<file path="src/rtl/keypad_pkg.sv">
// Shared types and constants for the 4x4 keypad front end.
// Latency: n/a (package). Backpressure: n/a.
// Holds the FSM state enum, output codes, key map and row-pattern helpers.
package keypad_pkg;

  typedef enum logic [1:0] {
    SCAN     = 2'd0,
    DEBOUNCE = 2'd1,
    REPORT   = 2'd2,
    WAIT_REL = 2'd3
  } state_t;

  localparam logic [3:0] KEY_ERR   = 4'hA;
  localparam logic [3:0] KEY_BLANK = 4'hF;
  localparam logic [2:0] MAX_PRESS = 3'd4;

  // Key face labels indexed by {row, col}; entry 0 is row0/col0.
  //   r0: 1 2 3 A   r1: 4 5 6 B   r2: 7 8 9 C   r3: 0 F E D
  localparam logic [15:0][3:0] KEY_MAP = {
    4'hD, 4'hE, 4'hF, 4'h0,
    4'hC, 4'h9, 4'h8, 4'h7,
    4'hB, 4'h6, 4'h5, 4'h4,
    4'hA, 4'h3, 4'h2, 4'h1
  };

  // True when exactly one active-low row is pulled low.
  function automatic logic single_low(input logic [3:0] p);
    logic [3:0] n;
    n = ~p;
    return (n != 4'd0) && ((n & (n - 4'd1)) == 4'd0);
  endfunction

  // Index of the low row in a single-low pattern.
  function automatic logic [1:0] low_index(input logic [3:0] p);
    logic [1:0] idx;
    idx = 2'd0;
    for (int i = 0; i < 4; i++) begin
      if (!p[i]) idx = 2'(i);
    end
    return idx;
  endfunction

endpackage

</file>
<file path="src/rtl/keypad_decode.sv">
// Maps a {row, col} key position to its 4-bit code plus digit/clear flags.
// Latency: combinational. Backpressure: none.
// Optional KEYPAD_CLEAR_KEY_EN turns key C into a clear key (code KEY_BLANK).
module keypad_decode
  import keypad_pkg::*;
(
  input  logic [1:0] row_idx_i,
  input  logic [1:0] col_idx_i,
  output logic [3:0] code_o,
  output logic       is_digit_o,
  output logic       is_clear_o
);

  logic [3:0] label;

  // Look up the key face, then fold non-digits onto the error or blank code.
  always_comb begin
    label      = KEY_MAP[{row_idx_i, col_idx_i}];
    is_digit_o = (label <= 4'd9);
`ifdef KEYPAD_CLEAR_KEY_EN
    is_clear_o = (label == 4'hC);
`else
    is_clear_o = 1'b0;
`endif
    if (is_digit_o) begin
      code_o = label;
    end else if (is_clear_o) begin
      code_o = KEY_BLANK;
    end else begin
      code_o = KEY_ERR;
    end
  end

endmodule

</file>
<file path="src/rtl/keypad_scanner.sv">
// Scans a 4x4 active-low keypad, debounces one key, reports it as a 1-cycle strobe.
// Latency: key_valid DEBOUNCE_CYC+1 cycles after the detecting sample edge.
// Backpressure: none; consumer must take key_val/press_count on the strobe.
// Build option KEYPAD_CLEAR_KEY_EN (see keypad_decode) makes key C clear the entry.
module keypad_scanner #(
  parameter int SCAN_DIV     = 100000,
  parameter int DEBOUNCE_CYC = 1000000
) (
  input  logic       clk,
  input  logic       rst_n,
  input  logic [3:0] row,
  output logic [3:0] col,
  output logic [3:0] key_val,
  output logic [2:0] press_count,
  output logic       key_valid
);
  import keypad_pkg::*;

  localparam int CNT_MAX = (SCAN_DIV > DEBOUNCE_CYC) ? SCAN_DIV : DEBOUNCE_CYC;
  localparam int CW      = (CNT_MAX > 1) ? $clog2(CNT_MAX) : 1;
  localparam logic [CW-1:0] SCAN_LAST = CW'(SCAN_DIV - 1);
  localparam logic [CW-1:0] DEB_LAST  = CW'(DEBOUNCE_CYC - 1);

  logic [3:0]    sync1_q, rs_q;
  state_t        state_q, state_d;
  logic [1:0]    col_idx_q, col_idx_d;
  logic [CW-1:0] cnt_q, cnt_d;
  logic [3:0]    pat_q, pat_d;
  logic [1:0]    row_idx_q, row_idx_d;
  logic [3:0]    col_q;
  logic [3:0]    key_val_q, key_val_d;
  logic [2:0]    press_count_q, press_count_d;
  logic          key_valid_q, key_valid_d;

  logic [3:0]    dec_code;
  logic          dec_digit;
  logic          dec_clear;

  // Column and latched row are held from detection through WAIT_REL, so the
  // decoder sees a stable key position when REPORT fires.
  keypad_decode u_decode (
    .row_idx_i  (row_idx_q),
    .col_idx_i  (col_idx_q),
    .code_o     (dec_code),
    .is_digit_o (dec_digit),
    .is_clear_o (dec_clear)
  );

  // Two-flop synchronizer for the asynchronous row inputs.
  always_ff @(posedge clk or negedge rst_n) begin
    if (!rst_n) begin
      sync1_q <= 4'hF;
      rs_q    <= 4'hF;
    end else begin
      sync1_q <= row;
      rs_q    <= sync1_q;
    end
  end

  // Scan / debounce / report / release FSM and output next-state.
  always_comb begin
    state_d       = state_q;
    col_idx_d     = col_idx_q;
    cnt_d         = cnt_q;
    pat_d         = pat_q;
    row_idx_d     = row_idx_q;
    key_val_d     = key_val_q;
    press_count_d = press_count_q;
    key_valid_d   = 1'b0;
    case (state_q)
      SCAN: begin
        if (cnt_q == SCAN_LAST) begin
          cnt_d = '0;
          if (single_low(rs_q)) begin
            pat_d     = rs_q;
            row_idx_d = low_index(rs_q);
            state_d   = DEBOUNCE;
          end else begin
            col_idx_d = col_idx_q + 2'd1;
          end
        end else begin
          cnt_d = cnt_q + CW'(1);
        end
      end
      DEBOUNCE: begin
        // Any deviation (release, bounce, extra row) abandons this key.
        if (rs_q != pat_q) begin
          state_d   = SCAN;
          cnt_d     = '0;
          col_idx_d = col_idx_q + 2'd1;
        end else if (cnt_q == DEB_LAST) begin
          state_d = REPORT;
          cnt_d   = '0;
        end else begin
          cnt_d = cnt_q + CW'(1);
        end
      end
      REPORT: begin
        key_valid_d = 1'b1;
        key_val_d   = dec_code;
        if (dec_clear) begin
          press_count_d = 3'd0;
        end else if (dec_digit) begin
          // A fifth digit starts a fresh entry rather than saturating.
          press_count_d = (press_count_q == MAX_PRESS) ? 3'd1 : press_count_q + 3'd1;
        end
        state_d = WAIT_REL;
        cnt_d   = '0;
      end
      WAIT_REL: begin
        if (rs_q != 4'hF) begin
          cnt_d = '0;
        end else if (cnt_q == DEB_LAST) begin
          state_d   = SCAN;
          cnt_d     = '0;
          col_idx_d = col_idx_q + 2'd1;
        end else begin
          cnt_d = cnt_q + CW'(1);
        end
      end
      default: begin
        state_d = SCAN;
        cnt_d   = '0;
      end
    endcase
  end

  // State, counters and registered outputs.
  always_ff @(posedge clk or negedge rst_n) begin
    if (!rst_n) begin
      state_q       <= SCAN;
      col_idx_q     <= 2'd0;
      cnt_q         <= '0;
      pat_q         <= 4'hF;
      row_idx_q     <= 2'd0;
      col_q         <= 4'b1110;
      key_val_q     <= KEY_BLANK;
      press_count_q <= 3'd0;
      key_valid_q   <= 1'b0;
    end else begin
      state_q       <= state_d;
      col_idx_q     <= col_idx_d;
      cnt_q         <= cnt_d;
      pat_q         <= pat_d;
      row_idx_q     <= row_idx_d;
      col_q         <= ~(4'b0001 << col_idx_d);
      key_val_q     <= key_val_d;
      press_count_q <= press_count_d;
      key_valid_q   <= key_valid_d;
    end
  end

  assign col         = col_q;
  assign key_val     = key_val_q;
  assign press_count = press_count_q;
  assign key_valid   = key_valid_q;

endmodule

</file>
<file path="config.mk">
export PLATFORM = asap7
export DESIGN_NAME = keypad_scanner
export DESIGN_NICKNAME = d
export VERILOG_FILES = /design/src/rtl/keypad_pkg.sv /design/src/rtl/keypad_decode.sv /design/src/rtl/keypad_scanner.sv
export SDC_FILE = /design/constraint.sdc
export NUM_CORES = 1
export LEC_CHECK = 0
export BUFFER_PORTS_ARGS = -buffer_cell BUFx4_ASAP7_75t_R
export CAP_MARGIN = 20
export CORE_MARGIN = 1
export CORE_UTILIZATION = 35
export CORNER = TC
export CTS_BUF_LIST = BUFx4_ASAP7_75t_R BUFx8_ASAP7_75t_R
export DETAILED_ROUTE_END_ITERATION = 10
export GPL_ROUTABILITY_DRIVEN = 0
export SETUP_SLACK_MARGIN = 5.0
export SKIP_CTS_REPAIR_TIMING = 1
export SYNTH_ARGS = -nofsm -noshare
export SYNTH_HDL_FRONTEND = slang
export SYNTH_SLANG_ARGS = --single-unit
</file>
<file path="constraint.sdc">
# times in ps, capacitances in fF
create_clock -name clk -period 690 [get_ports clk]
set_input_delay 138 -clock clk [delete_from_list [all_inputs] [get_ports clk]]
set_output_delay 138 -clock clk [all_outputs]
set_load 2 [all_outputs]
</file>
==> summary.txt, run 1 <==
Synth
  – Sequential element share of the synthesized area: 0.510
  – Synthesized instance count: around 250
  – Yosys reg bits: 50
  – Synth warn: 1
  – Syn Area/Cell: 0.149 sq um
  – Mapped Area: ~37 sq um
  – Netlist cell types: 28

Clocking
  – Num CTS Buffers: 5
  – Clock transition at path regs: 26 ps
  – H-tree Lvls: 2
  – Clk sinks: 50
  – CTS tree: done
  – Longest Clk Path Bufs: 2
  – Worst-skew pair later-pin latency: about 57 ps
  – CTS root buffer: BUFx4

GRT
  – Gr ovfl total: 0
  – Gr usage total: 0.0456
  – Largest net degree at the start of global routing: 51
  – First-pass GRT wire length: 912 um
  – Vias in the first global route: 2054

Setup path
  – Worst r2r path cells: 5
  – Reg-to-Reg End: cnt_q[1]$_DFF_PN0_
  – Flop2flop setup slack: 278 ps
  – Worst path required time: 746 ps
  – Critical Path End Type: register
  – R2R Path Start: cnt_q[1]$_DFF_PN0_
  – CP Class: register to register
  – Critical-path maximum fanout: 20
  – CP Launch Type: register
  – Critical Path AT: 467 ps

Cells and area
  – Area of the multi-input gates: 15.9 sq um
  – Share of layout cells above drive strength 1: 0.215
  – Storage cell area: around 19 sq um
  – Antenna cells: 0
  – Core Util, Final: 0.421
  – Most frequent cells in the layout: DFFASRHQNx1 (50), TIEHIx1 (50), INVx1 (33)
  – Fill count: 531
  – Fin nets: ~320
  – Area Overhead vs Synth: 16.1%

Detailed routing
  – Antenna viol nets, final: 0
  – Total wire length: 535 um
  – Total vias in the final route: 2309
  – Wire length per cell: between 1 and 1.5 um
  – M3 wire len: 265 um
  – Routed length on M4: 36 um
  – Drt drc: 0
  – Initial DRC Count: 50
  – Pre-Repair DR Iteration Count: 4
  – DRT M2 WL: 225 um
  – Vias per std cell: between 5 and 6

Place
  – Input/output buffers: 17
  – Detailed Place HPWL: 392 um

Floorplanning
  – Core area: about 100 sq um
  – Starting Density: 0.362
  – # IOs: 18
  – Die height: 12.3 um
  – Row count: 37
  – Die ar.: 151 sq um
  – Die width: 12.3 um

STA
  – F_max: 2430 MHz
  – Unrepaired setup endpoints after global routing: false
  – Worst slew pin tran: 140 ps
  – Setup Skew: between 3 and 4 ps
  – # setup viols final: 0
  – Slew margin rel.: 0.562
  – Post-route minimum period: 412 ps
  – Final hold vios: 0
  – Sum Neg Setup Slack: 0 ps
  – Tcrit/Tclk final: 0.597
  – Final slew viol count: 0

Power
  – Power per cell area: around 2400 mW/mm^2
  – Switching Share: 0.297
  – Max VDD drop: 0.000819 V
  – Int Power: roughly 0.074 mW
  – Comb pwr share: 0.066
  – Leak Pwr: approximately 31 nW
  – Reg power frac: 0.514
  – NetSw: 0.0312 mW
  – Part of the power in the clock network: 0.420

Worst hold path
  – Worst Hold Endpoint: rs_q[1]$_DFF_PN1_
  – Startpoint of the worst hold path: sync1_q[1]$_DFF_PN1_
  – Tightest Hold Check Type: register to register
  – Worst hold path cell count: 1

Flow run
  – # Max-Cap Violations: 0

Outcome
  – Outcome: complete, no violations
-- power by group through the flow --
stage	combinational (mW)	sequential [mW]	clock, mW
final	0.00690	0.0540	0.0442
after global routing	0.00740	0.0540	0.0481
after CTS	0.00689	0.0540	0.0456
after detailed placement	0.00688	0.0558	0
after global placement	0.00684	0.0558	0
after floorplan	0.00462	0.0554	0
-- Yosys cell counts --
| cell type | instances | area [sq um] |
|---|---|---|
| NAND3x1 | 2 | 0.321 |
| OR4x1 | 11 | 1.12 |
| NAND2x1 | 26 | 2.27 |
| TIEHIx1 | 1 | 0.0437 |
| MAJx2 | 3 | 0.394 |
| AO221x1 | 3 | 0.437 |
| BUFx6f | 1 | 0.146 |
| DFFASRHQNx1 | 50 | 19.0 |
| AO22x1 | 2 | 0.262 |
| OA21x2 | 9 | 0.919 |
| AO21x1 | 12 | 1.05 |
| BUFx2 | 8 | 0.583 |
| OR2x2 | 8 | 0.700 |
| AO32x1 | 2 | 0.233 |
| BUFx3 | 1 | 0.0875 |
| OR5x1 | 5 | 0.583 |
| AND2x2 | 10 | 0.875 |
| XNOR2x2 | 8 | 1.28 |
| AOI21x1 | 1 | 0.117 |
| OAI21x1 | 7 | 0.816 |
| AND3x1 | 21 | 1.84 |
| OA211x2 | 1 | 0.117 |
| AND4x1 | 1 | 0.102 |
| NOR3x1 | 2 | 0.321 |
| OR3x1 | 12 | 1.05 |
| XOR2x2 | 4 | 0.642 |
| NOR2x1 | 5 | 0.437 |
| INVx1 | 33 | 1.44 |
-- worst max-delay path by stage --
| stage | from | to | slack (ps) | cells past startpoint |
|---|---|---|---|---|
| global placement | cnt_q[1]$_DFF_PN0_ | cnt_q[1]$_DFF_PN0_ | 282 | 5 |
| finish | cnt_q[1]$_DFF_PN0_ | cnt_q[1]$_DFF_PN0_ | 278 | 5 |
| detailed placement | cnt_q[1]$_DFF_PN0_ | cnt_q[1]$_DFF_PN0_ | 278 | 5 |
| floorplan | cnt_q[1]$_DFF_PN0_ | col[3]$_DFF_PN1_ | 302 | 8 |
| CTS | cnt_q[1]$_DFF_PN0_ | cnt_q[1]$_DFF_PN0_ | 278 | 5 |
| global route | cnt_q[1]$_DFF_PN0_ | cnt_q[1]$_DFF_PN0_ | 263 | 5 |
-- layer usage --
metal,vias up,share of wire,global-route usage
M7,-,0,0
M6,0,0,0
M5,0,0.015,0.0115
M4,9,0.067,0.0173
M3,65,0.50,0.0891
M2,1329,0.42,0.105
M1,906,-,-
-- logic make-up after synthesis --
kind of cell	after synthesis	synth area share
other	1	0.00118
AND/OR/NAND/NOR	103	0.259
XOR/XNOR	12	0.0518
flip-flops	50	0.510
buffers and inverters	43	0.0608
adder cells (fa/ha/maj)	3	0.0106
AO/OA/AOI/OAI	37	0.106
-- critical path, cell delays in order (launching register included) --
cell	delay [ps]
DFFASRHQNx1	76
OR5x1	71
OR5x1	64
OR4x1	62
AO32x1	86
AND2x2	45
-- stage by stage --
stage | instance area (sq um) | std cells | power (mW) | setup slack, ps | hold slack [ps]
2_1_floorplan | 39.3 | 298 | 0.0600 | 302 | 46.6
3_3_place_gp | 42.4 | 379 | 0.0626 | 282 | 46.7
3_5_place_dp | 42.4 | 379 | 0.0627 | 278 | 46.9
4_1_cts | 43.1 | 386 | 0.106 | 278 | 45.6
5_1_grt | 43.1 | 386 | 0.109 | 263 | 46.5
6_report | 43.1 | 386 | 0.105 | 278 | 45.6
-- flip-flops by register name (all words and copies together), names as in the netlist --
signal and flops:
cnt_q 20, col 4, key_val 4, pat_q 4, rs_q 4, sync1_q 4, press_count 3, col_idx_q 2
row_idx_q 2, state_q 2, key_valid 1
-- final cells by class --
| type | count | area share |
|---|---|---|
| repair buffers | 17 | 0.0402 |
| clock buffers | 6 | 0.0159 |
| multi-input cells | 155 | 0.368 |
| clock inverters | 1 | 0.00169 |
| flip-flops and latches | 50 | 0.439 |
| inverters | 33 | 0.0335 |
| well taps | 74 | 0.0500 |
| tie cells | 50 | 0.0507 |
Power figures use the tool's default switching activity.
==> run 2: changes to the inputs <==
--- a/config.mk
+++ b/config.mk
@@ -5,6 +5,7 @@
 export SDC_FILE = /design/constraint.sdc
 export NUM_CORES = 1
 export LEC_CHECK = 0
+export ABC_AREA = 1
 export BUFFER_PORTS_ARGS = -buffer_cell BUFx4_ASAP7_75t_R
 export CAP_MARGIN = 20
 export CORE_MARGIN = 1
==> constraint.sdc (replaced) <==
# times in ps, capacitances in fF
create_clock -name clk -period 410 [get_ports clk]
set_input_delay 82 -clock clk [delete_from_list [all_inputs] [get_ports clk]]
set_output_delay 82 -clock clk [all_outputs]
set_load 2 [all_outputs]
==> run 2 against run 1 <==
Core utilization decreased by 0.34 points. Highest routed layer unchanged. Setup slack got worse by 210 ps. Maximum frequency increased by 21%. Critical path type unchanged. Via count increased by 9.5%. First-iteration DRC count decreased by 30%. Global-route usage increased by 0.36 points. Flip-flop and latch count unchanged.
==> summary.txt, run 2 <==
Power
  – Max VDD drop: 0.00173 V (+110%)
  – Comb pwr share: 0.070 (+0.004)
  – Reg power frac: 0.506 (-0.008)
  – Switching Share: 0.305 (+0.00800)
  – NetSw: 0.0545 mW (+75%)
  – Power per cell area: 3600 mW/mm^2 (+48%)
  – Part of the power in the clock network: 0.424 (+0.004)
  – Int Power: 0.124 mW (+68%)
  – Leak Pwr: 37.6 nW (+20%)

Clocking
  – CTS tree: done
  – Longest Clk Path Bufs: 2 (unchanged)
  – H-tree Lvls: 2 (unchanged)
  – Clk sinks: 50 (unchanged)
  – CTS root buffer: BUFx4
  – Worst-skew pair later-pin latency: 58 ps (about the same)
  – Clock transition at path regs: 28 ps (about the same)
  – Num CTS Buffers: 5 (unchanged)

STA
  – Post-route minimum period: 340 ps (-71.7 ps)
  – Worst slew pin tran: 139 ps (-0.876 ps)
  – Final hold vios: 0 (unchanged)
  – # setup viols final: 0 (unchanged)
  – Slew margin rel.: 0.565 (+0.00274)
  – Unrepaired setup endpoints after global routing: false
  – Hold WS: 27.9 ps (-17.7 ps)
  – Final slew viol count: 0 (unchanged)
  – Tcrit/Tclk final: 0.829 (+0.232)
  – Sum Neg Setup Slack: 0 ps (unchanged)
  – F_max: 2940 MHz (+21%)
  – Setup Skew: 4.04 ps (+0.602 ps)

Synth
  – Cell with the most instances after synthesis: INVx1
  – Post-synthesis adder-cell area fraction: 0 (-0.0106)
  – Netlist cell types: 28 (unchanged)
  – Most frequent cells after synthesis: INVx1 (62), NAND2x1 (51), DFFASRHQNx1 (50)
  – Yosys reg bits: 50 (unchanged)
  – Syn Area/Cell: 0.136 sq um (-8.6%)
  – Complex-gate fraction of the synthesized area: 0.116 (+0.00935)
  – Synthesized instance count: 315 (+27%)
  – Top_reg_cell synth: DFFASRHQNx1
  – Synth warn: 1 (unchanged)
  – Largest cells by area after synthesis: DFFASRHQNx1 (44%), NAND2x1 (10%), NOR2x1 (8.3%)
  – Post-synthesis simple-gate area fraction: 0.336 (+0.0766)
  – Largest family of logic cells by synthesized area: simple AND/OR/NAND/NOR gates
  – Sequential element share of the synthesized area: 0.441 (-0.0691)
  – Post-synth top area share: 0.441 (-0.0691)
  – Post-synthesis xor/xnor area fraction: 0.0336 (-0.0182)
  – Fraction of registers with async set/reset: 1.00 (unchanged)
  – Mapped Area: 43.0 sq um (+16%)
  – Area leader, netlist: DFFASRHQNx1

Detailed routing
  – Initial DRC Count: 35 (-30%)
  – DRT M2 WL: 274 um (+22%)
  – Total vias in the final route: 2529 (+9.5%)
  – Routed length on M4: 32 um (-11%)
  – Drt drc: 0 (unchanged)
  – Total wire length: 622 um (+16%)
  – Vias per std cell: 5.43 (-9.3%)
  – Pre-Repair DR Iteration Count: 3 (-1)
  – Antenna viol nets, final: 0 (unchanged)
  – Wire length per cell: 1.33 um (-3.7%)
  – M3 wire len: 304 um (+15%)

Cells and area
  – Core Util, Final: 0.417 (-0.00337)
  – Area Overhead vs Synth: 15.6%
  – Share of layout cells above drive strength 1: 0.189 (-0.0256)
  – Fill count: 640 (+21%)
  – Area of the multi-input gates: 20.8 sq um (+31%)
  – Most frequent cells in the layout: INVx1 (62), NAND2x1 (51), DFFASRHQNx1 (50), TIEHIx1 (50), NOR2x1 (41)
  – Storage cell area: 19.0 sq um (unchanged)
  – Non-filler cells, final: 466 (+21%)
  – Largest register by flop count: cnt_q
  – Commonest non-fill, non-tap cell in the layout: INVx1
  – Antenna cells: 0 (unchanged)
  – Fin nets: 392 (+23%)
  – Largest register FFs: 20 (unchanged)

Place
  – Detailed Place HPWL: 483 um (+23%)
  – DP Cell Count: 459 (+21%)
  – Input/output buffers: 17 (unchanged)

Outcome
  – Outcome: complete, no violations

Setup path
  – Critical-path maximum fanout: 12 (-40%)
  – Critical Path AT: 381 ps (-86 ps)
  – Critical Path End Type: register
  – Worst path required time: 451 ps (-294 ps)
  – CP Class: register to register
  – CP Launch Type: register

Worst hold path
  – Tightest Hold Check Type: primary input to register

Floorplanning
  – Die height: 13.1 um (+6.3%)
  – Starting Density: 0.361 (-0.00130)
  – Row count: 40 (+8.1%)
  – Core area: 119 sq um (+16%)
  – Die width: 13.1 um (+6.3%)
  – # IOs: 18 (unchanged)
  – Die ar.: 171 sq um (+13%)

GRT
  – Gr ovfl total: 0 (unchanged)
  – Largest net degree at the start of global routing: 51 (unchanged)
  – First-pass GRT wire length: 1090 um (+20%)
  – Gr usage total: 0.0492 (+0.00357)
  – Vias in the first global route: 2486 (+21%)

Flow run
  – # Max-Cap Violations: 0 (unchanged)
==> run 2: power groups by stage <==
| stage | Sequential, mW | Combinational (mW) | Clock, mW |
|---|---|---|---|
| 2_1_floorplan | 0.0934 | 0.00772 | 0 |
| 3_3_place_gp | 0.0935 | 0.0125 | 0 |
| 3_5_place_dp | 0.0935 | 0.0125 | 0 |
| 4_1_cts | 0.0905 | 0.0125 | 0.0782 |
| 5_1_grt | 0.0905 | 0.0135 | 0.0823 |
| 6_report | 0.0905 | 0.0125 | 0.0758 |
==> run 2: layout make-up <==
| class | instances | share of cell area |
|---|---|---|
| multi-input cells | 198 | 0.420 |
| flip-flops and latches | 50 | 0.382 |
| inverters | 63 | 0.0558 |
| well taps | 80 | 0.0470 |
| tie cells | 50 | 0.0440 |
| repair buffers | 18 | 0.0367 |
| clock buffers | 6 | 0.0138 |
| clock inverters | 1 | 0.00147 |
==> run 2: worst max-delay path, stage by stage, from the launching register on <==
cell	delay [ps]
DFFASRHQNx1	75
NOR2x2	25
NAND2x2	29
NOR2x2	22
NAND2x2	22
NOR2x2	21
OAI21x1	52
BUFx3	45
AND3x1	29
==> run 2: stage by stage <==
stage,setup slack [ps],power (mW),area (sq um)
6_report,70.1,0.179,49.7
5_1_grt,58.0,0.186,49.7
4_1_cts,68.7,0.181,49.7
3_5_place_dp,72.4,0.106,48.9
3_3_place_gp,76.9,0.106,48.9
2_1_floorplan,109,0.101,45.1
==> run 2: path summary, 6_finish.rpt <==
check | cells past startpoint | to | startpoint | slack (ps)
setup / recovery | 8 | cnt_q[7]$_DFF_PN0_ | cnt_q[0]$_DFF_PN0_ | 70
hold / removal | 1 | sync1_q[3]$_DFF_PN1_ | row[3] | 28
setup reg to reg | 8 | cnt_q[7]$_DFF_PN0_ | cnt_q[0]$_DFF_PN0_ | 70
hold reg to reg | 1 | rs_q[1]$_DFF_PN1_ | sync1_q[1]$_DFF_PN1_ | 45
max in group asynchronous | 1 | sync1_q[0]$_DFF_PN1_ | rst_n | 292
min in group asynchronous | 1 | press_count[2]$_DFFE_PN0P_ | rst_n | 44
==> run 2: cells by family after synthesis <==
logic type,after synthesis
xor gates and xnor gates,9
DFF,50
and+or+nand+nor,145
AOI/OAI and AO/OA,44
buffers and inverters,66
other,1
==> run 2: routing by layer <==
metal,GRT usage,up-vias,part of all wire
M1,-,1050,-
M2,0.115,1405,0.44
M3,0.0983,64,0.49
M4,0.0145,10,0.051
M5,0.0125,0,0.018
M6,0,0,0
M7,0,-,0
==> run 3: changes to the inputs <==
--- a/config.mk
+++ b/config.mk
@@ -5,7 +5,7 @@
 export SDC_FILE = /design/constraint.sdc
 export NUM_CORES = 1
 export LEC_CHECK = 0
-export ABC_AREA = 1
+export ABC_AREA = 0
 export BUFFER_PORTS_ARGS = -buffer_cell BUFx4_ASAP7_75t_R
 export CAP_MARGIN = 20
 export CORE_MARGIN = 1
==> constraint.sdc (replaced) <==
# times in ps, capacitances in fF
create_clock -name clk -period 360 [get_ports clk]
set_input_delay 72 -clock clk [delete_from_list [all_inputs] [get_ports clk]]
set_output_delay 72 -clock clk [all_outputs]
set_load 2 [all_outputs]
==> run 3 against run 2 <==
Routed wire length down 12%. Maximum frequency shrank 0.92%. Clock skew down 0.63 ps. Clock-buffer cell count grew 2. Setup slack got worse by 53 ps. Core utilization up 1.8 points. Largest cell class is now sequential cells. Sequential power increased by 15%. Clock power is 35% higher. Via count is 8.3% lower. Register-to-register slack worse by 53 ps. Final cell count is 14% lower. Global-route usage decreased by 0.25 points.
==> summary.txt, run 3 (synthesized netlist as in run 1, its figures left out) <==
GRT
  – Gr ovfl total: 0 (unchanged)
  – Gr usage total: 0.0467 (-0.00249)
  – Vias in the first global route: 2119 (-15%)
  – Largest net degree at the start of global routing: 51 (unchanged)
  – First-pass GRT wire length: 942 um (-14%)

STA
  – # setup viols final: 0 (unchanged)
  – F_max: 2910 MHz (-0.92%)
  – Hold WS: 18.7 ps (-9.23 ps)
  – Slew margin rel.: 0.525 (-0.0402)
  – Worst slew pin tran: 152 ps (+12.9 ps)
  – Final slew viol count: 0 (unchanged)
  – Setup Skew: 3.41 ps (-0.630 ps)
  – Tcrit/Tclk final: 0.953 (+0.124)
  – Unrepaired setup endpoints after global routing: false
  – Final hold vios: 0 (unchanged)
  – Sum Neg Setup Slack: 0 ps (unchanged)
  – Post-route minimum period: 343 ps (+3.14 ps)

Floorplanning
  – Die ar.: 151 sq um (-12%)
  – Starting Density: 0.362 (+0.00130)
  – Row count: 37 (-7.5%)
  – Core area: 102 sq um (-14%)
  – Die height: 12.3 um (-5.9%)
  – # IOs: 18 (unchanged)
  – Die width: 12.3 um (-5.9%)

Clocking
  – Worst-skew pair later-pin latency: 57 ps (about the same)
  – Longest Clk Path Bufs: 2 (unchanged)
  – Clock transition at path regs: 26 ps (-2 ps)
  – Clk sinks: 50 (unchanged)
  – Num CTS Buffers: 5 (unchanged)
  – CTS root buffer: BUFx4
  – CTS tree: done
  – H-tree Lvls: 2 (unchanged)

Worst hold path
  – Tightest Hold Check Type: primary input to register

Detailed routing
  – Drt drc: 0 (unchanged)
  – Total vias in the final route: 2320 (-8.3%)
  – Total wire length: 545 um (-12%)
  – Wire length per cell: 1.36 um (+1.8%)
  – Antenna viol nets, final: 0 (unchanged)
  – Initial DRC Count: 27 (-23%)
  – Vias per std cell: 5.79 (+6.6%)
  – Pre-Repair DR Iteration Count: 3 (unchanged)

Place
  – Input/output buffers: 17 (unchanged)
  – Detailed Place HPWL: 402 um (-17%)
  – Area after DPL: 43.6 sq um (-11%)

Cells and area
  – Largest register FFs: 20 (unchanged)
  – Share of layout cells above drive strength 1: 0.257 (+0.0678)
  – Largest register by flop count: cnt_q
  – Antenna cells: 0 (unchanged)
  – Fin nets: 332 (-15%)
  – Area Overhead vs Synth: 20.2%
  – Most frequent cells in the layout: DFFASRHQNx1 (50), TIEHIx1 (50), INVx1 (33)
  – Fin area: 44.7 sq um (-10%)

Power
  – Leak Pwr: 34.9 nW (-7.3%)
  – Max VDD drop: 0.00219 V (+26%)
  – Power per cell area: 4900 mW/mm^2 (+36%)

Setup path
  – Critical-path maximum fanout: 5 (-7)
  – CP Class: register to register
  – Worst path required time: 414 ps (-38 ps)
  – Critical Path AT: 397 ps (+15 ps)
  – CP Launch Type: register
  – Critical Path End Type: register

Flow run
  – # Max-Cap Violations: 0 (unchanged)

Outcome
  – Outcome: complete, no violations
## run 3: per-layer routing
layer | vias to the layer above | GRT usage | routed length [um]
M6 | 0 | 0 | 0
M7 | - | 0 | 0
M1 | 935 | - | -
M3 | 77 | 0.0909 | 269
M2 | 1298 | 0.109 | 224
M4 | 10 | 0.0168 | 43
M5 | 0 | 0.0124 | 7
## run 3: metrics by stage
step | power, mW | cells | utilization | setup slack, ps
2_1_floorplan | 0.115 | 298 | - | -18.4
3_3_place_gp | 0.120 | 393 | 0.425 | 14.8
3_5_place_dp | 0.120 | 393 | 0.425 | 12.1
4_1_cts | 0.221 | 401 | 0.435 | 10.7
5_1_grt | 0.227 | 401 | 0.436 | 7.59
6_report | 0.219 | 401 | 0.436 | 16.9
## run 3: final timing paths
check                                      from              endpoint  cells after the start  slack, ps
max                          cnt_q[4]$_DFF_PN0_      col[1]$_DFF_PN1_                      6         17
min                                      row[0]  sync1_q[0]$_DFF_PN1_                      1         19
max reg2reg                  cnt_q[4]$_DFF_PN0_      col[1]$_DFF_PN1_                      6         17
min reg2reg                sync1_q[2]$_DFF_PN1_     rs_q[2]$_DFF_PN1_                      1         46
max in group asynchronous                 rst_n  pat_q[1]$_DFFE_PN1P_                      1        250
min in group asynchronous                 rst_n   key_valid$_DFF_PN0_                      1         33
## run 3: critical path, cell delays in order, from the launching register on
cell	delay (ps)
DFFASRHQNx1	66
OR5x1	57
OR5x1	46
OR4x1	54
OA211x2	37
AO221x2	46
OR3x1	32
## run 3: where the power goes
part | total, mW | internal (mW) | switching, mW
clock network | 0.102 | 0.0530 | 0.0491
logic | 0.0133 | 0.00398 | 0.00927
registers | 0.104 | 0.102 | 0.00161
## run 3: area by class of cell
cell class / count / area (sq um)
Tie cell: 50 / 2.19
Tap cell: 74 / 2.16
Inverter: 33 / 1.44
Timing Repair Buffer: 31 / 2.96
Multi-Input combinational cell: 155 / 15.9
Sequential cell: 50 / 19.0
Fill cell: 515 / 57.8
Clock buffer: 8 / 1.04
